[src/rtl/vga_frame_ctrl_if.sv]
// Pattern-select configuration handshake between a host (master) and the
// VGA frame controller (slave).
interface vga_frame_ctrl_if #(
    parameter int SEL_W = 4
) ();
    logic             cfg_valid;
    logic [SEL_W-1:0] cfg_data;
    logic             cfg_ready;

    modport master (output cfg_valid, output cfg_data, input  cfg_ready);
    modport slave  (input  cfg_valid, input  cfg_data, output cfg_ready);
endinterface

[src/rtl/vga_frame_ctrl.sv]
// VGA timing sequencer: pixel-rate divider, h/v counters, registered sync/DE/
// coordinate outputs, and a pattern-select register committed at frame boundaries.
module vga_frame_ctrl #(
    parameter int   DIV         = 2,
    parameter int   H_TOTAL     = 800,
    parameter int   H_SYNC      = 96,
    parameter int   H_ACT_START = 144,
    parameter int   H_ACT       = 640,
    parameter int   V_TOTAL     = 525,
    parameter int   V_SYNC      = 2,
    parameter int   V_ACT_START = 35,
    parameter int   V_ACT       = 480,
    parameter logic SYNC_POL    = 1'b1,
    parameter int   SEL_W       = 4
) (
    input  logic             clk,
    input  logic             reset,
    vga_frame_ctrl_if.slave  cfg,
    output logic             o_hsync,
    output logic             o_vsync,
    output logic             o_de,
    output logic [9:0]       o_x,
    output logic [9:0]       o_y,
    output logic             o_pix_tick,
    output logic             o_frame_start,
    output logic [SEL_W-1:0] o_pattern_sel,
    output logic             o_cfg_applied,
    output logic [15:0]      o_frame_cnt
);
    localparam int DIV_W = (DIV > 1) ? $clog2(DIV) : 1;
    localparam int CNT_W = 10;

    typedef enum logic {ST_IDLE, ST_PENDING} cfg_state_t;

    logic [DIV_W-1:0] r_div_cnt;
    logic [CNT_W-1:0] r_h;
    logic [CNT_W-1:0] r_v;
    logic [SEL_W-1:0] r_pending;
    cfg_state_t       r_state;

    logic w_tick;
    logic w_h_last;
    logic w_v_last;
    logic w_boundary;
    logic w_h_act;
    logic w_v_act;
    logic w_de;

    assign w_tick     = (r_div_cnt == DIV_W'(DIV - 1));
    assign w_h_last   = (r_h == CNT_W'(H_TOTAL - 1));
    assign w_v_last   = (r_v == CNT_W'(V_TOTAL - 1));
    assign w_boundary = w_tick && w_h_last && w_v_last;
    assign w_h_act    = (r_h >= CNT_W'(H_ACT_START)) && (r_h < CNT_W'(H_ACT_START + H_ACT));
    assign w_v_act    = (r_v >= CNT_W'(V_ACT_START)) && (r_v < CNT_W'(V_ACT_START + V_ACT));
    assign w_de       = w_h_act && w_v_act;

    // Stage p0: pixel divider and raster counters, advancing once per tick
    always_ff @(posedge clk) begin
        if (reset) begin
            r_div_cnt <= '0;
            r_h       <= '0;
            r_v       <= '0;
        end else begin
            r_div_cnt <= w_tick ? '0 : r_div_cnt + 1'b1;
            if (w_tick) begin
                if (w_h_last) begin
                    r_h <= '0;
                    r_v <= w_v_last ? '0 : r_v + 1'b1;
                end else begin
                    r_h <= r_h + 1'b1;
                end
            end
        end
    end

    // Stage p1: timing outputs registered from the current counter values
    always_ff @(posedge clk) begin
        if (reset) begin
            o_hsync       <= ~SYNC_POL;
            o_vsync       <= ~SYNC_POL;
            o_de          <= 1'b0;
            o_x           <= '0;
            o_y           <= '0;
            o_pix_tick    <= 1'b0;
            o_frame_start <= 1'b0;
            o_frame_cnt   <= '0;
        end else begin
            o_hsync       <= (r_h < CNT_W'(H_SYNC)) ? SYNC_POL : ~SYNC_POL;
            o_vsync       <= (r_v < CNT_W'(V_SYNC)) ? SYNC_POL : ~SYNC_POL;
            o_de          <= w_de;
            o_x           <= w_de ? r_h - CNT_W'(H_ACT_START) : '0;
            o_y           <= w_de ? r_v - CNT_W'(V_ACT_START) : '0;
            o_pix_tick    <= w_tick;
            o_frame_start <= w_boundary;
            if (w_boundary) begin
                o_frame_cnt <= o_frame_cnt + 16'd1;
            end
        end
    end

    // A word accepted on the boundary clk itself waits for the following boundary
    always_ff @(posedge clk) begin
        if (reset) begin
            r_state       <= ST_IDLE;
            r_pending     <= '0;
            cfg.cfg_ready <= 1'b1;
            o_pattern_sel <= '0;
            o_cfg_applied <= 1'b0;
        end else begin
            o_cfg_applied <= 1'b0;
            case (r_state)
                ST_IDLE: begin
                    if (cfg.cfg_valid) begin
                        r_pending     <= cfg.cfg_data;
                        r_state       <= ST_PENDING;
                        cfg.cfg_ready <= 1'b0;
                    end
                end
                ST_PENDING: begin
                    if (w_boundary) begin
                        o_pattern_sel <= r_pending;
                        o_cfg_applied <= 1'b1;
                        r_state       <= ST_IDLE;
                        cfg.cfg_ready <= 1'b1;
                    end
                end
                default: r_state <= ST_IDLE;
            endcase
        end
    end
endmodule

[src/flat_wrapper.sv]
// flat-port wrapper written by rule: the top's interface ports become plain ports
module vga_frame_ctrl_flat 
#(
    parameter int   DIV         = 2,
    parameter int   H_TOTAL     = 800,
    parameter int   H_SYNC      = 96,
    parameter int   H_ACT_START = 144,
    parameter int   H_ACT       = 640,
    parameter int   V_TOTAL     = 525,
    parameter int   V_SYNC      = 2,
    parameter int   V_ACT_START = 35,
    parameter int   V_ACT       = 480,
    parameter logic SYNC_POL    = 1'b1,
    parameter int   SEL_W       = 4
)
  (clk, reset, o_hsync, o_vsync, o_de, o_x, o_y, o_pix_tick, o_frame_start, o_pattern_sel, o_cfg_applied, o_frame_cnt, cfg_cfg_valid, cfg_cfg_data, cfg_cfg_ready);
  vga_frame_ctrl_if #(.SEL_W(SEL_W)) cfg_i ();
  input  logic clk;
  input  logic reset;
  output logic o_hsync;
  output logic o_vsync;
  output logic o_de;
  output logic [9:0] o_x;
  output logic [9:0] o_y;
  output logic o_pix_tick;
  output logic o_frame_start;
  output logic [SEL_W-1:0] o_pattern_sel;
  output logic o_cfg_applied;
  output logic [15:0] o_frame_cnt;
  input wire logic [$bits(cfg_i.cfg_valid)-1:0] cfg_cfg_valid;
  input wire logic [$bits(cfg_i.cfg_data)-1:0] cfg_cfg_data;
  output wire logic [$bits(cfg_i.cfg_ready)-1:0] cfg_cfg_ready;
  assign cfg_i.cfg_valid = cfg_cfg_valid;
  assign cfg_i.cfg_data = cfg_cfg_data;
  assign cfg_cfg_ready = cfg_i.cfg_ready;
  vga_frame_ctrl #(.DIV(DIV), .H_TOTAL(H_TOTAL), .H_SYNC(H_SYNC), .H_ACT_START(H_ACT_START), .H_ACT(H_ACT), .V_TOTAL(V_TOTAL), .V_SYNC(V_SYNC), .V_ACT_START(V_ACT_START), .V_ACT(V_ACT), .SYNC_POL(SYNC_POL), .SEL_W(SEL_W)) u_core (.clk(clk), .reset(reset), .cfg(cfg_i), .o_hsync(o_hsync), .o_vsync(o_vsync), .o_de(o_de), .o_x(o_x), .o_y(o_y), .o_pix_tick(o_pix_tick), .o_frame_start(o_frame_start), .o_pattern_sel(o_pattern_sel), .o_cfg_applied(o_cfg_applied), .o_frame_cnt(o_frame_cnt));
endmodule
[config.mk]
export PLATFORM = asap7
export DESIGN_NAME = vga_frame_ctrl_flat
export DESIGN_NICKNAME = d
export VERILOG_FILES = /design/src/rtl/vga_frame_ctrl_if.sv /design/src/rtl/vga_frame_ctrl.sv /design/src/flat_wrapper.sv
export SDC_FILE = /design/constraint.sdc
export NUM_CORES = 1
export LEC_CHECK = 0
export ABC_AREA = 0
export BUFFER_PORTS_ARGS = -buffer_cell BUFx2_ASAP7_75t_R
export CORE_MARGIN = 1
export CORE_UTILIZATION = 60
export CORNER = TC
export DETAILED_ROUTE_END_ITERATION = 8
export PLACE_DENSITY_LB_ADDON = 0.3
export SLEW_MARGIN = 10
export SYNTH_ARGS = -nofsm -noshare
export SYNTH_HDL_FRONTEND = slang
export SYNTH_SLANG_ARGS = --single-unit
[constraint.sdc]
# times in ps, capacitances in fF
create_clock -name clk -period 610 [get_ports clk]
set_clock_uncertainty 20 [all_clocks]
set_input_delay 0 -clock clk [delete_from_list [all_inputs] [get_ports clk]]
set_output_delay 0 -clock clk [all_outputs]
set_load 0.5 [all_outputs]
======== After elaboration in Yosys (flattened, before gate mapping) ========
Cells that the tools add are included.
storage, ports and cells
  logic and storage cells ................. 57
  bits in registers ....................... 73
  input bits .............................. 7
cells by class
  add/sub/neg operators ................... 6
  multiplexer cells ....................... 11
  bitwise operators ....................... 2
  reductions and logical operators ........ 12
  eq/ne operators ......................... 4
  magnitude comparators ................... 6
operators by type and width
  cell                     count
  $add A10 B1 Y10 const B  2
  $eq A10 B10 Y1 const B   2
  $lt A10 B10 Y1 const B   2
  $mux W10                 2
  $add A16 B1 Y16 const B  1
  $ge A10 B6 Y1 const B    1
  $ge A10 B8 Y1 const B    1
  $lt A10 B2 Y1 const B    1
  $lt A10 B7 Y1 const B    1
  $sub A10 B6 Y10 const B  1
  $sub A10 B8 Y10 const B  1
  $reduce_and A2 Y1        4
  $mux W1                  7
  $reduce_or A2 Y1         3
  $logic_and A1 B1 Y1      5
  $ne A2 B2 Y1 const B     2
  $pmux W1 S2              2
  $not A1 Y1               2
  $add A1 B1 Y1 const B    1

======== Logic depth before layout (Yosys ltp) ========
Gate-level depths: netlist (run 1).
  word-level depth ........................ 5
  mapped depth ............................ 8

======== Worst setup path before layout (run 1) ========
No wires, ideal clock.
  path type ............................... register -> register
  start point ............................. reg u_core.r_h[1]
  end point ............................... reg u_core.r_v[6]
  slack ................................... 299.5 ps
  library setup time ...................... 17.2 ps
  data arrival time ....................... 273.3 ps
  period minus slack after synthesis ...... 310.5 ps
  cell stages (with the launch flop) ...... 6
  required time ........................... 572.8 ps
  path through ............................ DFFHQNx1 > OR4x1 > OR3x1 > OR5x1 > XOR2x2 > AND2x2
between the ends
  word-level cells in the longest chain between the ends .. 2
RTL lines
  item                                RTL line              text
  from (decl)                         vga_frame_ctrl.sv:36  logic [CNT_W-1:0] r_h;
  from (signal assigned)              vga_frame_ctrl.sv:70  r_h <= r_h + 1'b1;
  $eq A10 B10 Y1                      vga_frame_ctrl.sv:50  assign w_h_last = (r_h == CNT_W'(H_TOTAL - 1));
  $reduce_and A2 Y1 (no source line)  n/a
  to (signal assigned)                vga_frame_ctrl.sv:68  r_v <= w_v_last ? '0 : r_v + 1'b1;
  to (decl)                           vga_frame_ctrl.sv:37  logic [CNT_W-1:0] r_v;
No other way between the ends.
A chain may end at the register's enable or synchronous reset.

======== Worst setup path after layout (run 1) ========
  start point ............................. reg u_core.r_h[1]
  end point ............................... reg u_core.o_frame_cnt[8]
between the ends
  word-level cells in the longest chain between the ends .. 3
RTL lines
  item                              RTL line              text
  $eq A10 B10 Y1                    vga_frame_ctrl.sv:50
  $logic_and A1 B1 Y1 (2 in a row)  vga_frame_ctrl.sv:52  assign w_boundary = w_tick && w_h_last && w_v_last;
  to (signal assigned)              vga_frame_ctrl.sv:96  o_frame_cnt <= o_frame_cnt + 16'd1;
  to (decl)                         vga_frame_ctrl.sv:28  output logic [15:0] o_frame_cnt
No other way between the ends.

==> results.tsv, run 1 <==
metric	value	unit
Peak VDD IR	1460	uV
Hold WS	7.93	ps
Arr. time, crit path	393	ps
Most Crowded Layer GR	M2	
synth cell count leaders	DFFHQNx1, INVx1, AND2x2	
largest net degree at the start of global routing	38	
Yosys top cell area share	43.6	%
Site Rows	33	
fin crit share	59.2	%
detailed placement HPWL	530	um
grt ovf	0	
fin crit period	361	ps
number of routed nets with antenna violations	0	
Post-Syn Instances	364	
DRT iter0 DRCs	73	
unrepaired setup endpoints after global routing	false	
drt drc	0	
CP endpoint kind	flop	
Synth warnings	1	
Synth area leaders	DFFHQNx1, AND2x2, INVx1, XNOR2x2, OR3x1	
Synth-to-Final Area Change	15.3	%
final number of max-transition violations	0	
setup violators final	0	
CTS Buffer Depth	2	
CTS H-tree depth	3	
GR M4 Demand/Resource	3.07	%
M3 usage	16.1	%
Critical Path Fanout Max	14	
Synth async-reset ratio	0	%
IO Count	54	
TritonRoute pass-1 iters	4	
largest area contributor in the netlist	DFFHQNx1	
core area	79.9	um2
Cell variety after synth	37	
RePlAce Congestion	0.535	
Seq/Total Area, Yosys	43.6	%
Ant. Diodes	0	
IO buf count	53	
Slew @ Worst Pin	116	ps
most numerous cell in the Yosys netlist	DFFHQNx1	
clock latency on the worst-skew pair	65	ps
Nets	439	
die width	11.0	um
Synth Register Bits	73	
Vias per Instance	6.28	
post_cts resized	0	
vias in the first global route	2987	
min-delay worst type	input port to flop	
Cell Area, Synth	48.8	um2
Post-synth top flop	DFFHQNx1	
total global-route track usage	7.89	%
Mapped Nets	371	
fraction of layout cells with a size suffix above 1	43.3	%
status	finished clean	
first-pass GRT wire length	1270	um
DR WL/cell	1.50	um
setup TNS	0	ps
CTS root buf	BUFx2	
CP startpoint kind	flop	
Die Footprint	121	um2
Hold Fails Final Rpt	0	
clock sink count	73	
Synth Area per Inst	0.134	um2
worst rel slew slack	63.7	%
height of the chip	11.0	um
Num CTS Buffers	9	
via count	3154	
Critical Path RT	642	ps
critical path type	flop to flop	
leakage power of the design	54.7	nW
Max-Cap Viols	0	
CTS tree	done	
FMAX	2770	MHz
CTS hold repair buffers	25	
Initial Util	61.1	%
Post-CTS Setup Bufs	0	
GR M2 Demand/Resource	16.2	%
Post-Route WL	754	um
clock slew at reported path FFs	37	ps
cell area power density	4510	nW/um2
## through the flow
| stage | std cells | power [mW] | util (%) | worst slack (ps) | cell area, um2 |
|---|---|---|---|---|---|
| final | 502 | 0.253 | 70.4 | 249 | 56.2 |
| after global routing | 502 | 0.259 | 70.4 | 234 | 56.2 |
| after CTS | 501 | 0.254 | 70.3 | 251 | 56.2 |
| after detailed placement | 461 | 0.158 | 65.8 | 256 | 52.5 |
| after global placement | 461 | 0.158 | 65.8 | 263 | 52.5 |
| after floorplan | 364 | 0.156 | - | 299 | 48.8 |
## worst paths after layout
path                            depth (start not counted)  slack, ps                      end                 from
worst min register to register                          1         31  u_core.o_pattern_sel[2]  u_core.r_pending[2]
worst min-delay path                                    6          8      u_core.r_pending[2]      cfg_cfg_data[2]
worst max-delay path                                    5        249    u_core.o_frame_cnt[8]        u_core.r_h[1]
worst max register to register                          5        249    u_core.o_frame_cnt[8]        u_core.r_h[1]
## registers in the layout, indices dropped and copies added (netlist names), 4 cells and up
| signal | flops |
|---|---|
| u_core.o_frame_cnt | 16 |
| u_core.o_x | 10 |
| u_core.o_y | 10 |
| u_core.r_h | 10 |
| u_core.r_v | 10 |
| u_core.o_pattern_sel | 4 |
| u_core.r_pending | 4 |
## final cells by class
| cell class | instances | area [um2] |
|---|---|---|
| Clock buffer | 13 | 1.62 |
| Clock inverter | 2 | 0.175 |
| Fill cell | 421 | 23.6 |
| Inverter | 63 | 2.77 |
| Multi-Input combinational cell | 204 | 22.6 |
| Sequential cell | 73 | 21.3 |
| Tap cell | 66 | 1.92 |
| Tie cell | 1 | 0.0437 |
| Timing Repair Buffer | 80 | 5.85 |
## cells by family after synthesis
kind of cell / Yosys count / synth area share (%)
AND/OR/NAND/NOR: 129 / 26.5
XOR/XNOR: 24 / 7.98
other: 1 / 0.0897
flip-flops: 73 / 43.6
buffers and inverters: 86 / 9.99
AO/OA/AOI/OAI: 51 / 11.8
## metal layers
| metal | up-vias | wire length, um |
|---|---|---|
| M7 | - | 0 |
| M6 | 0 | 0 |
| M5 | 0 | 28 |
| M4 | 31 | 75 |
| M3 | 160 | 367 |
| M2 | 1650 | 284 |
| M1 | 1313 | - |
## report_power, final
| part | total [mW] | switching (mW) | internal [mW] |
|---|---|---|---|
| Sequential | 0.144 | 0.00157 | 0.142 |
| Clock | 0.0989 | 0.0496 | 0.0493 |
| Combinational | 0.0108 | 0.00467 | 0.00613 |
| Total | 0.253 | 0.0558 | 0.198 |
## worst max-delay path, cell delays in order, from the launching register on
cell and delay (ps):
DFFHQNx1 72, OR4x1 43, NOR3x1 56, NAND3x1 82
OR5x1 43, AND3x2 27
## cell usage in the layout (no fill, tap or decap), types with 2 or more instances in the layout
cell / n
OR5x1: 6
AND4x2: 3
AND4x1: 7
AND5x2: 3
DFFHQNx1: 73
AND2x2: 32
OR4x1: 9
OA211x2: 8
OAI21x1: 9
NAND2x1: 9
OA21x2: 15
AND3x1: 15
OR2x2: 5
AOI21x1: 7
AO21x1: 8
NOR2x1: 10
INVx1: 62
AND3x2: 3
BUFx2: 88
XNOR2x1: 3
XOR2x2: 9
XNOR2x2: 12
OR3x1: 20
NOR3x1: 3
BUFx10: 2
Note: power is estimated with default switching activity, not from simulation.
==> run 2: changes to the inputs <==
--- a/config.mk
+++ b/config.mk
@@ -8,7 +8,7 @@
 export ABC_AREA = 0
 export BUFFER_PORTS_ARGS = -buffer_cell BUFx2_ASAP7_75t_R
 export CORE_MARGIN = 1
-export CORE_UTILIZATION = 60
+export CORE_UTILIZATION = 52
 export CORNER = TC
 export DETAILED_ROUTE_END_ITERATION = 8
 export PLACE_DENSITY_LB_ADDON = 0.3
==> constraint.sdc (replaced) <==
# times in ps, capacitances in fF
create_clock -name clk -period 320 [get_ports clk]
set_clock_uncertainty 20 [all_clocks]
set_input_delay 0 -clock clk [delete_from_list [all_inputs] [get_ports clk]]
set_output_delay 0 -clock clk [all_outputs]
set_load 0.5 [all_outputs]
==> run 2 against run 1 <==
- sequential share of layout area shrank 1.7 points
- hold slack got worse by 4.5 ps
- clock-buffer cell count rose by 1
- clock power grew 87%
- first-iteration DRC count fell by 42%
- critical path depth increased by 1
- cell area rose by 4.8%
- non-clock buffer count increased by 30
- flip-flop and latch count stayed put
- global-route usage fell by 0.76 points
- total power is 90% higher
- highest routed layer unchanged
==> results.tsv, run 2 (same netlist as run 1, synthesis figures left out) <==
metric	value	unit	change
status	finished clean		unchanged
fin crit period	311	ps	was 361 ps
height of the chip	11.7	um	was 11.0 um
grt ovf	0		unchanged
Die Footprint	137	um2	was 121 um2
placed cell count	496		was 461
IO Count	54		unchanged
core area	90.8	um2	was 79.9 um2
die width	11.7	um	was 11.0 um
Vias per Instance	5.92		was 6.28
Bufs and invs on worst path	1		was 0
Max stage delay on crit path	60	ps	was 82 ps
vias in the first global route	3092		was 2987
Setup WS pre-CTS	13.4	ps	was 256 ps
GR M2 Demand/Resource	15.3	%	was 16.2%
unrepaired setup endpoints after global routing	true		was false
via count	3167		was 3154
final number of max-transition violations	0		unchanged
Ant. Diodes	0		unchanged
final core utilization	64.9	%	was 70.4%
Site Rows	35		was 33
TritonRoute pass-1 iters	3		was 4
setup violators final	0		unchanged
cell area power density	8160	nW/um2	was 4510 nW/um2
Hold Fails Final Rpt	0		unchanged
Critical Path RT	351	ps	was 642 ps
Peak VDD IR	2880	uV	was 1460 uV
IO buf count	53		unchanged
Post-Route WL	759	um	was 754 um
drt drc	0		unchanged
Post-CTS Setup Bufs	0		unchanged
clock sink count	73		unchanged
M3 usage	14.3	%	was 16.1%
Most Crowded Layer GR	M2		unchanged
Hold WS	3.42	ps	was 7.93 ps
delay-heaviest family, CP	simple AND/OR/NAND/NOR gates		unchanged
fin crit share	97.1	%	was 59.2%
critical path type	flop to flop		unchanged
setup TNS	0	ps	unchanged
WL M2	308	um	was 284 um
final worst slack	9.21	ps	was 249 ps
Critical Path Fanout Max	9		was 14
Initial Util	53.7	%	was 61.1%
most frequent cells in the layout	BUFx2, DFFHQNx1, INVx1, AND2x2, BUFx3		was BUFx2, DFFHQNx1, INVx1, AND2x2, OR3x1
detailed placement HPWL	568	um	was 530 um
CTS tree	done		unchanged
clock latency on the worst-skew pair	63	ps	was 65 ps
FMAX	3220	MHz	was 2770 MHz
Synth-to-Final Area Change	20.9	%	was 15.3%
Top reg by flops	u_core.o_frame_cnt		unchanged
fraction of layout cells with a size suffix above 1	47.1	%	was 43.3%
min-delay worst type	input port to flop		unchanged
fin area	58.9	um2	was 56.2 um2
worst rel slew slack	75.3	%	was 63.7%
CTS root buf	BUFx2		unchanged
DRT iter0 DRCs	42		was 73
largest net degree at the start of global routing	21		was 38
post-route insts no fill	535		was 502
CP startpoint kind	flop		unchanged
commonest non-fill, non-tap cell in the layout	BUFx2		unchanged
total power	0.481	mW	was 0.253 mW
total global-route track usage	7.14	%	was 7.89%
GR M4 Demand/Resource	2.69	%	was 3.07%
fill count	486		was 421
clock slew at reported path FFs	35	ps	was 37 ps
Num CTS Buffers	9		unchanged
RePlAce Congestion	0.540		was 0.535
CP endpoint kind	flop		unchanged
first-pass GRT wire length	1290	um	was 1270 um
worst-path cell chain	OR4x1 -> NOR3x1 -> BUFx3 -> AND4x2 -> AO21x1 -> AND3x2		was OR4x1 -> NOR3x1 -> NAND3x1 -> OR5x1 -> AND3x2
CTS Buffer Depth	2		unchanged
max reg flops	16		unchanged
DR WL/cell	1.42	um	was 1.50 um
Arr. time, crit path	342	ps	was 393 ps
Slew @ Worst Pin	79.0	ps	was 116 ps
Max-Cap Viols	0		unchanged
placement-stage cell area	55.4	um2	was 52.5 um2
Nets	469		was 439
leakage power of the design	60.8	nW	was 54.7 nW
routed wl M4	64	um	was 75 um
M3 Wirelength	359	um	was 367 um
Critical-path top delay cell	DFFHQNx1		was NAND3x1
CTS H-tree depth	3		unchanged
number of routed nets with antenna violations	0		unchanged
==> run 2: changes by cell type in the layout (fill, tap and decap cells not counted) <==
cell / change
BUFx2: -1
BUFx3: +31
BUFx4f: +1
INVx3: -1
INVx5: -1
OR3x1: -1
OR3x2: +1
==> run 2: per-layer routing <==
metal / vias up / part of all wire (%)
M4: 32 / 8.4
M7: - / 0
M2: 1629 / 41
M1: 1372 / -
M6: 0 / 0
M5: 0 / 3.6
M3: 134 / 47
==> run 2: worst register-to-register path: cells and delay by family (launching register included) <==
kind | cells | stage delay [ps]
simple gates | 4 | 161
flops | 1 | 60
compound gates | 1 | 24
buf+inv | 1 | 35
==> run 2: power breakdown <==
part	switching (mW)	internal, mW	total, mW	leakage (nW)
clock	0.0887	0.0964	0.185	2.22
sequential	0.00223	0.271	0.273	16.1
combinational	0.00977	0.0129	0.0227	42.5
==> run 2: cell type report <==
type / count / area, um2 / share of cell area (%)
Multi-Input combinational cell: 204 / 22.6 / 38.3
Tie cell: 1 / 0.0437 / 0.0742
Clock buffer: 14 / 1.74 / 2.94
Tap cell: 70 / 2.04 / 3.46
Sequential cell: 73 / 21.3 / 36.1
Timing Repair Buffer: 110 / 8.49 / 14.4
Inverter: 63 / 2.77 / 4.70
==> run 2: final timing paths <==
kind	startpoint	to	slack [ps]	depth (start not counted)
setup reg to reg	u_core.r_h[0]	u_core.o_frame_cnt[8]	9	6
hold / removal	cfg_cfg_valid	u_core.r_state	3	6
setup / recovery	u_core.r_h[0]	u_core.o_frame_cnt[8]	9	6
hold reg to reg	u_core.r_pending[2]	u_core.o_pattern_sel[2]	28	1
==> run 2: what timing repair did <==
item,4_1_cts,5_1_grt
endpoints found under the setup margin,0,2
endpoints found under the hold margin,19,0
hold buffers,25,0
resized for setup,0,1
==> run 3: changes to the inputs <==
--- a/config.mk
+++ b/config.mk
@@ -8,7 +8,7 @@
 export ABC_AREA = 0
 export BUFFER_PORTS_ARGS = -buffer_cell BUFx2_ASAP7_75t_R
 export CORE_MARGIN = 1
-export CORE_UTILIZATION = 52
+export CORE_UTILIZATION = 60
 export CORNER = TC
 export DETAILED_ROUTE_END_ITERATION = 8
 export PLACE_DENSITY_LB_ADDON = 0.3
==> constraint.sdc (replaced) <==
# times in ps, capacitances in fF
create_clock -name clk -period 360 [get_ports clk]
set_clock_uncertainty 20 [all_clocks]
set_input_delay 0 -clock clk [delete_from_list [all_inputs] [get_ports clk]]
set_output_delay 0 -clock clk [all_outputs]
set_load 0.5 [all_outputs]
==> run 3 against run 2 <==
- total power is 10% lower
- wire length down 1.6%
- clock-buffer cell count decreased by 2
- largest power group unchanged
==> results.tsv, run 3 (same netlist as run 1, synthesis figures left out) <==
metric	value	unit	change
status	finished clean		unchanged
Ant. Diodes	0		unchanged
CTS Buffer Depth	2		unchanged
CTS tree	done		unchanged
Site Rows	33		was 35
Hold Fails Final Rpt	0		unchanged
setup violators final	0		unchanged
Max-Cap Viols	0		unchanged
Arr. time, crit path	362	ps	was 342 ps
die width	11.0	um	was 11.7 um
total global-route track usage	7.91	%	was 7.14%
critical path type	flop to flop		unchanged
CTS root buf	BUFx2		unchanged
Critical Path Fanout Max	10		was 9
CP startpoint kind	flop		unchanged
clock slew at reported path FFs	40	ps	was 35 ps
via count	3114		was 3167
min-delay worst type	input port to flop		unchanged
worst-path cell chain	AND4x2 -> AND5x2 -> NAND3x1 -> BUFx3 -> OR4x1 -> AOI221x1		was OR4x1 -> NOR3x1 -> BUFx3 -> AND4x2 -> AO21x1 -> AND3x2
CTS H-tree depth	3		unchanged
worst rel slew slack	72.5	%	was 75.3%
TritonRoute pass-1 iters	4		was 3
IO buf count	53		unchanged
Nets	450		was 469
Synth-to-Final Area Change	17.7	%	was 20.9%
unrepaired setup endpoints after global routing	false		was true
DR WL/cell	1.45	um	was 1.42 um
CP endpoint kind	flop		unchanged
Peak VDD IR	2410	uV	was 2880 uV
vias in the first global route	2993		was 3092
clock sink count	73		unchanged
leakage power of the design	56.9	nW	was 60.8 nW
Die Footprint	121	um2	was 137 um2
number of routed nets with antenna violations	0		unchanged
Hold WS	6.73	ps	was 3.42 ps
detailed placement HPWL	540	um	was 568 um
commonest non-fill, non-tap cell in the layout	BUFx2		unchanged
RePlAce Congestion	0.521		was 0.540
drt drc	0		unchanged
fin crit period	334	ps	was 311 ps
max reg flops	16		unchanged
IO Count	54		unchanged
first-pass GRT wire length	1280	um	was 1290 um
height of the chip	11.0	um	was 11.7 um
Slew @ Worst Pin	88.0	ps	was 79.0 ps
Max stage delay on crit path	76	ps	was 60 ps
Critical Path RT	389	ps	was 351 ps
Initial Util	61.1	%	was 53.7%
grt ovf	0		unchanged
clock latency on the worst-skew pair	66	ps	was 63 ps
Critical-path top delay cell	DFFHQNx1		unchanged
cell area power density	7540	nW/um2	was 8160 nW/um2
Num CTS Buffers	9		unchanged
fraction of layout cells with a size suffix above 1	45.1	%	was 47.1%
largest net degree at the start of global routing	21		unchanged
core area	79.9	um2	was 90.8 um2
setup TNS	0	ps	unchanged
final number of max-transition violations	0		unchanged
Top reg by flops	u_core.o_frame_cnt		unchanged
DRT iter0 DRCs	48		was 42
most frequent cells in the layout	BUFx2, DFFHQNx1, INVx1, AND2x2, OR3x1		was BUFx2, DFFHQNx1, INVx1, AND2x2, BUFx3
Post-CTS Setup Bufs	0		unchanged
FMAX	3000	MHz	was 3220 MHz
fin crit share	92.7	%	was 97.1%
Vias per Instance	6.06		was 5.92
Post-Route WL	747	um	was 759 um
-- run 3: changes by cell type in the layout (fill, tap and decap cells not counted), moves of 2 or more --
cell / delta
BUFx3: -20
BUFx4f: -2
INVx3: +2
INVx5: +2
-- run 3: metrics by stage --
stage                     std cells  setup slack [ps]  power [mW]  area (um2)  util [%]
after floorplan                 364              49.5       0.264        48.8         -
after global placement          472              27.1       0.268        53.5      67.0
after detailed placement        472              19.2       0.268        53.5      67.0
after CTS                       514              9.88       0.434        57.3      71.7
after global routing            514              16.1       0.443        57.4      71.9
final                           514              26.4       0.432        57.4      71.9
-- run 3: timing repair --
item / 4_1_cts / 5_1_grt
hold endpoints to repair: 23 / 0
hold buffers: 26 / 0
resized for setup: 0 / 1
setup endpoints to repair: 0 / 1
-- run 3: worst max-delay path, delay by kind of cell, from the launching register on --
family                 cells  cell delay (ps)
flip-flops                 1               76
AND/OR/NAND/NOR            4              168
buffers and inverters      1               34
AO/OA/AOI/OAI              1               16
-- run 3: layout make-up --
type | count | area (um2)
Inverter | 63 | 2.77
Sequential cell | 73 | 21.3
Clock inverter | 4 | 0.350
Tap cell | 66 | 1.92
Clock buffer | 12 | 1.50
Tie cell | 1 | 0.0437
Fill cell | 394 | 22.5
Multi-Input combinational cell | 204 | 22.7
Timing Repair Buffer | 91 | 6.81
-- run 3: routing by layer --
layer / wire (um) / GRT usage [%]
M7: 0 / 0
M6: 0 / 0
M5: 25 / 2.92
M4: 74 / 3.11
M3: 368 / 15.9
M2: 279 / 16.6
-- run 3: worst paths after layout --
kind,start,endpoint,slack [ps],depth (start not counted)
worst max-delay path,u_core.r_v[8],u_core.o_frame_cnt[12],26,6
worst min-delay path,cfg_cfg_data[1],u_core.r_pending[1],7,6
worst min register to register,u_core.r_pending[2],u_core.o_pattern_sel[2],30,1
worst max register to register,u_core.r_v[8],u_core.o_frame_cnt[12],26,6
-- run 3: where the power goes --
part | internal [mW] | leakage, nW | total [mW] | switching [mW]
Sequential | 0.241 | 16.1 | 0.243 | 0.00218
Combinational | 0.0111 | 38.5 | 0.0195 | 0.00839
Clock | 0.0815 | 2.35 | 0.170 | 0.0886
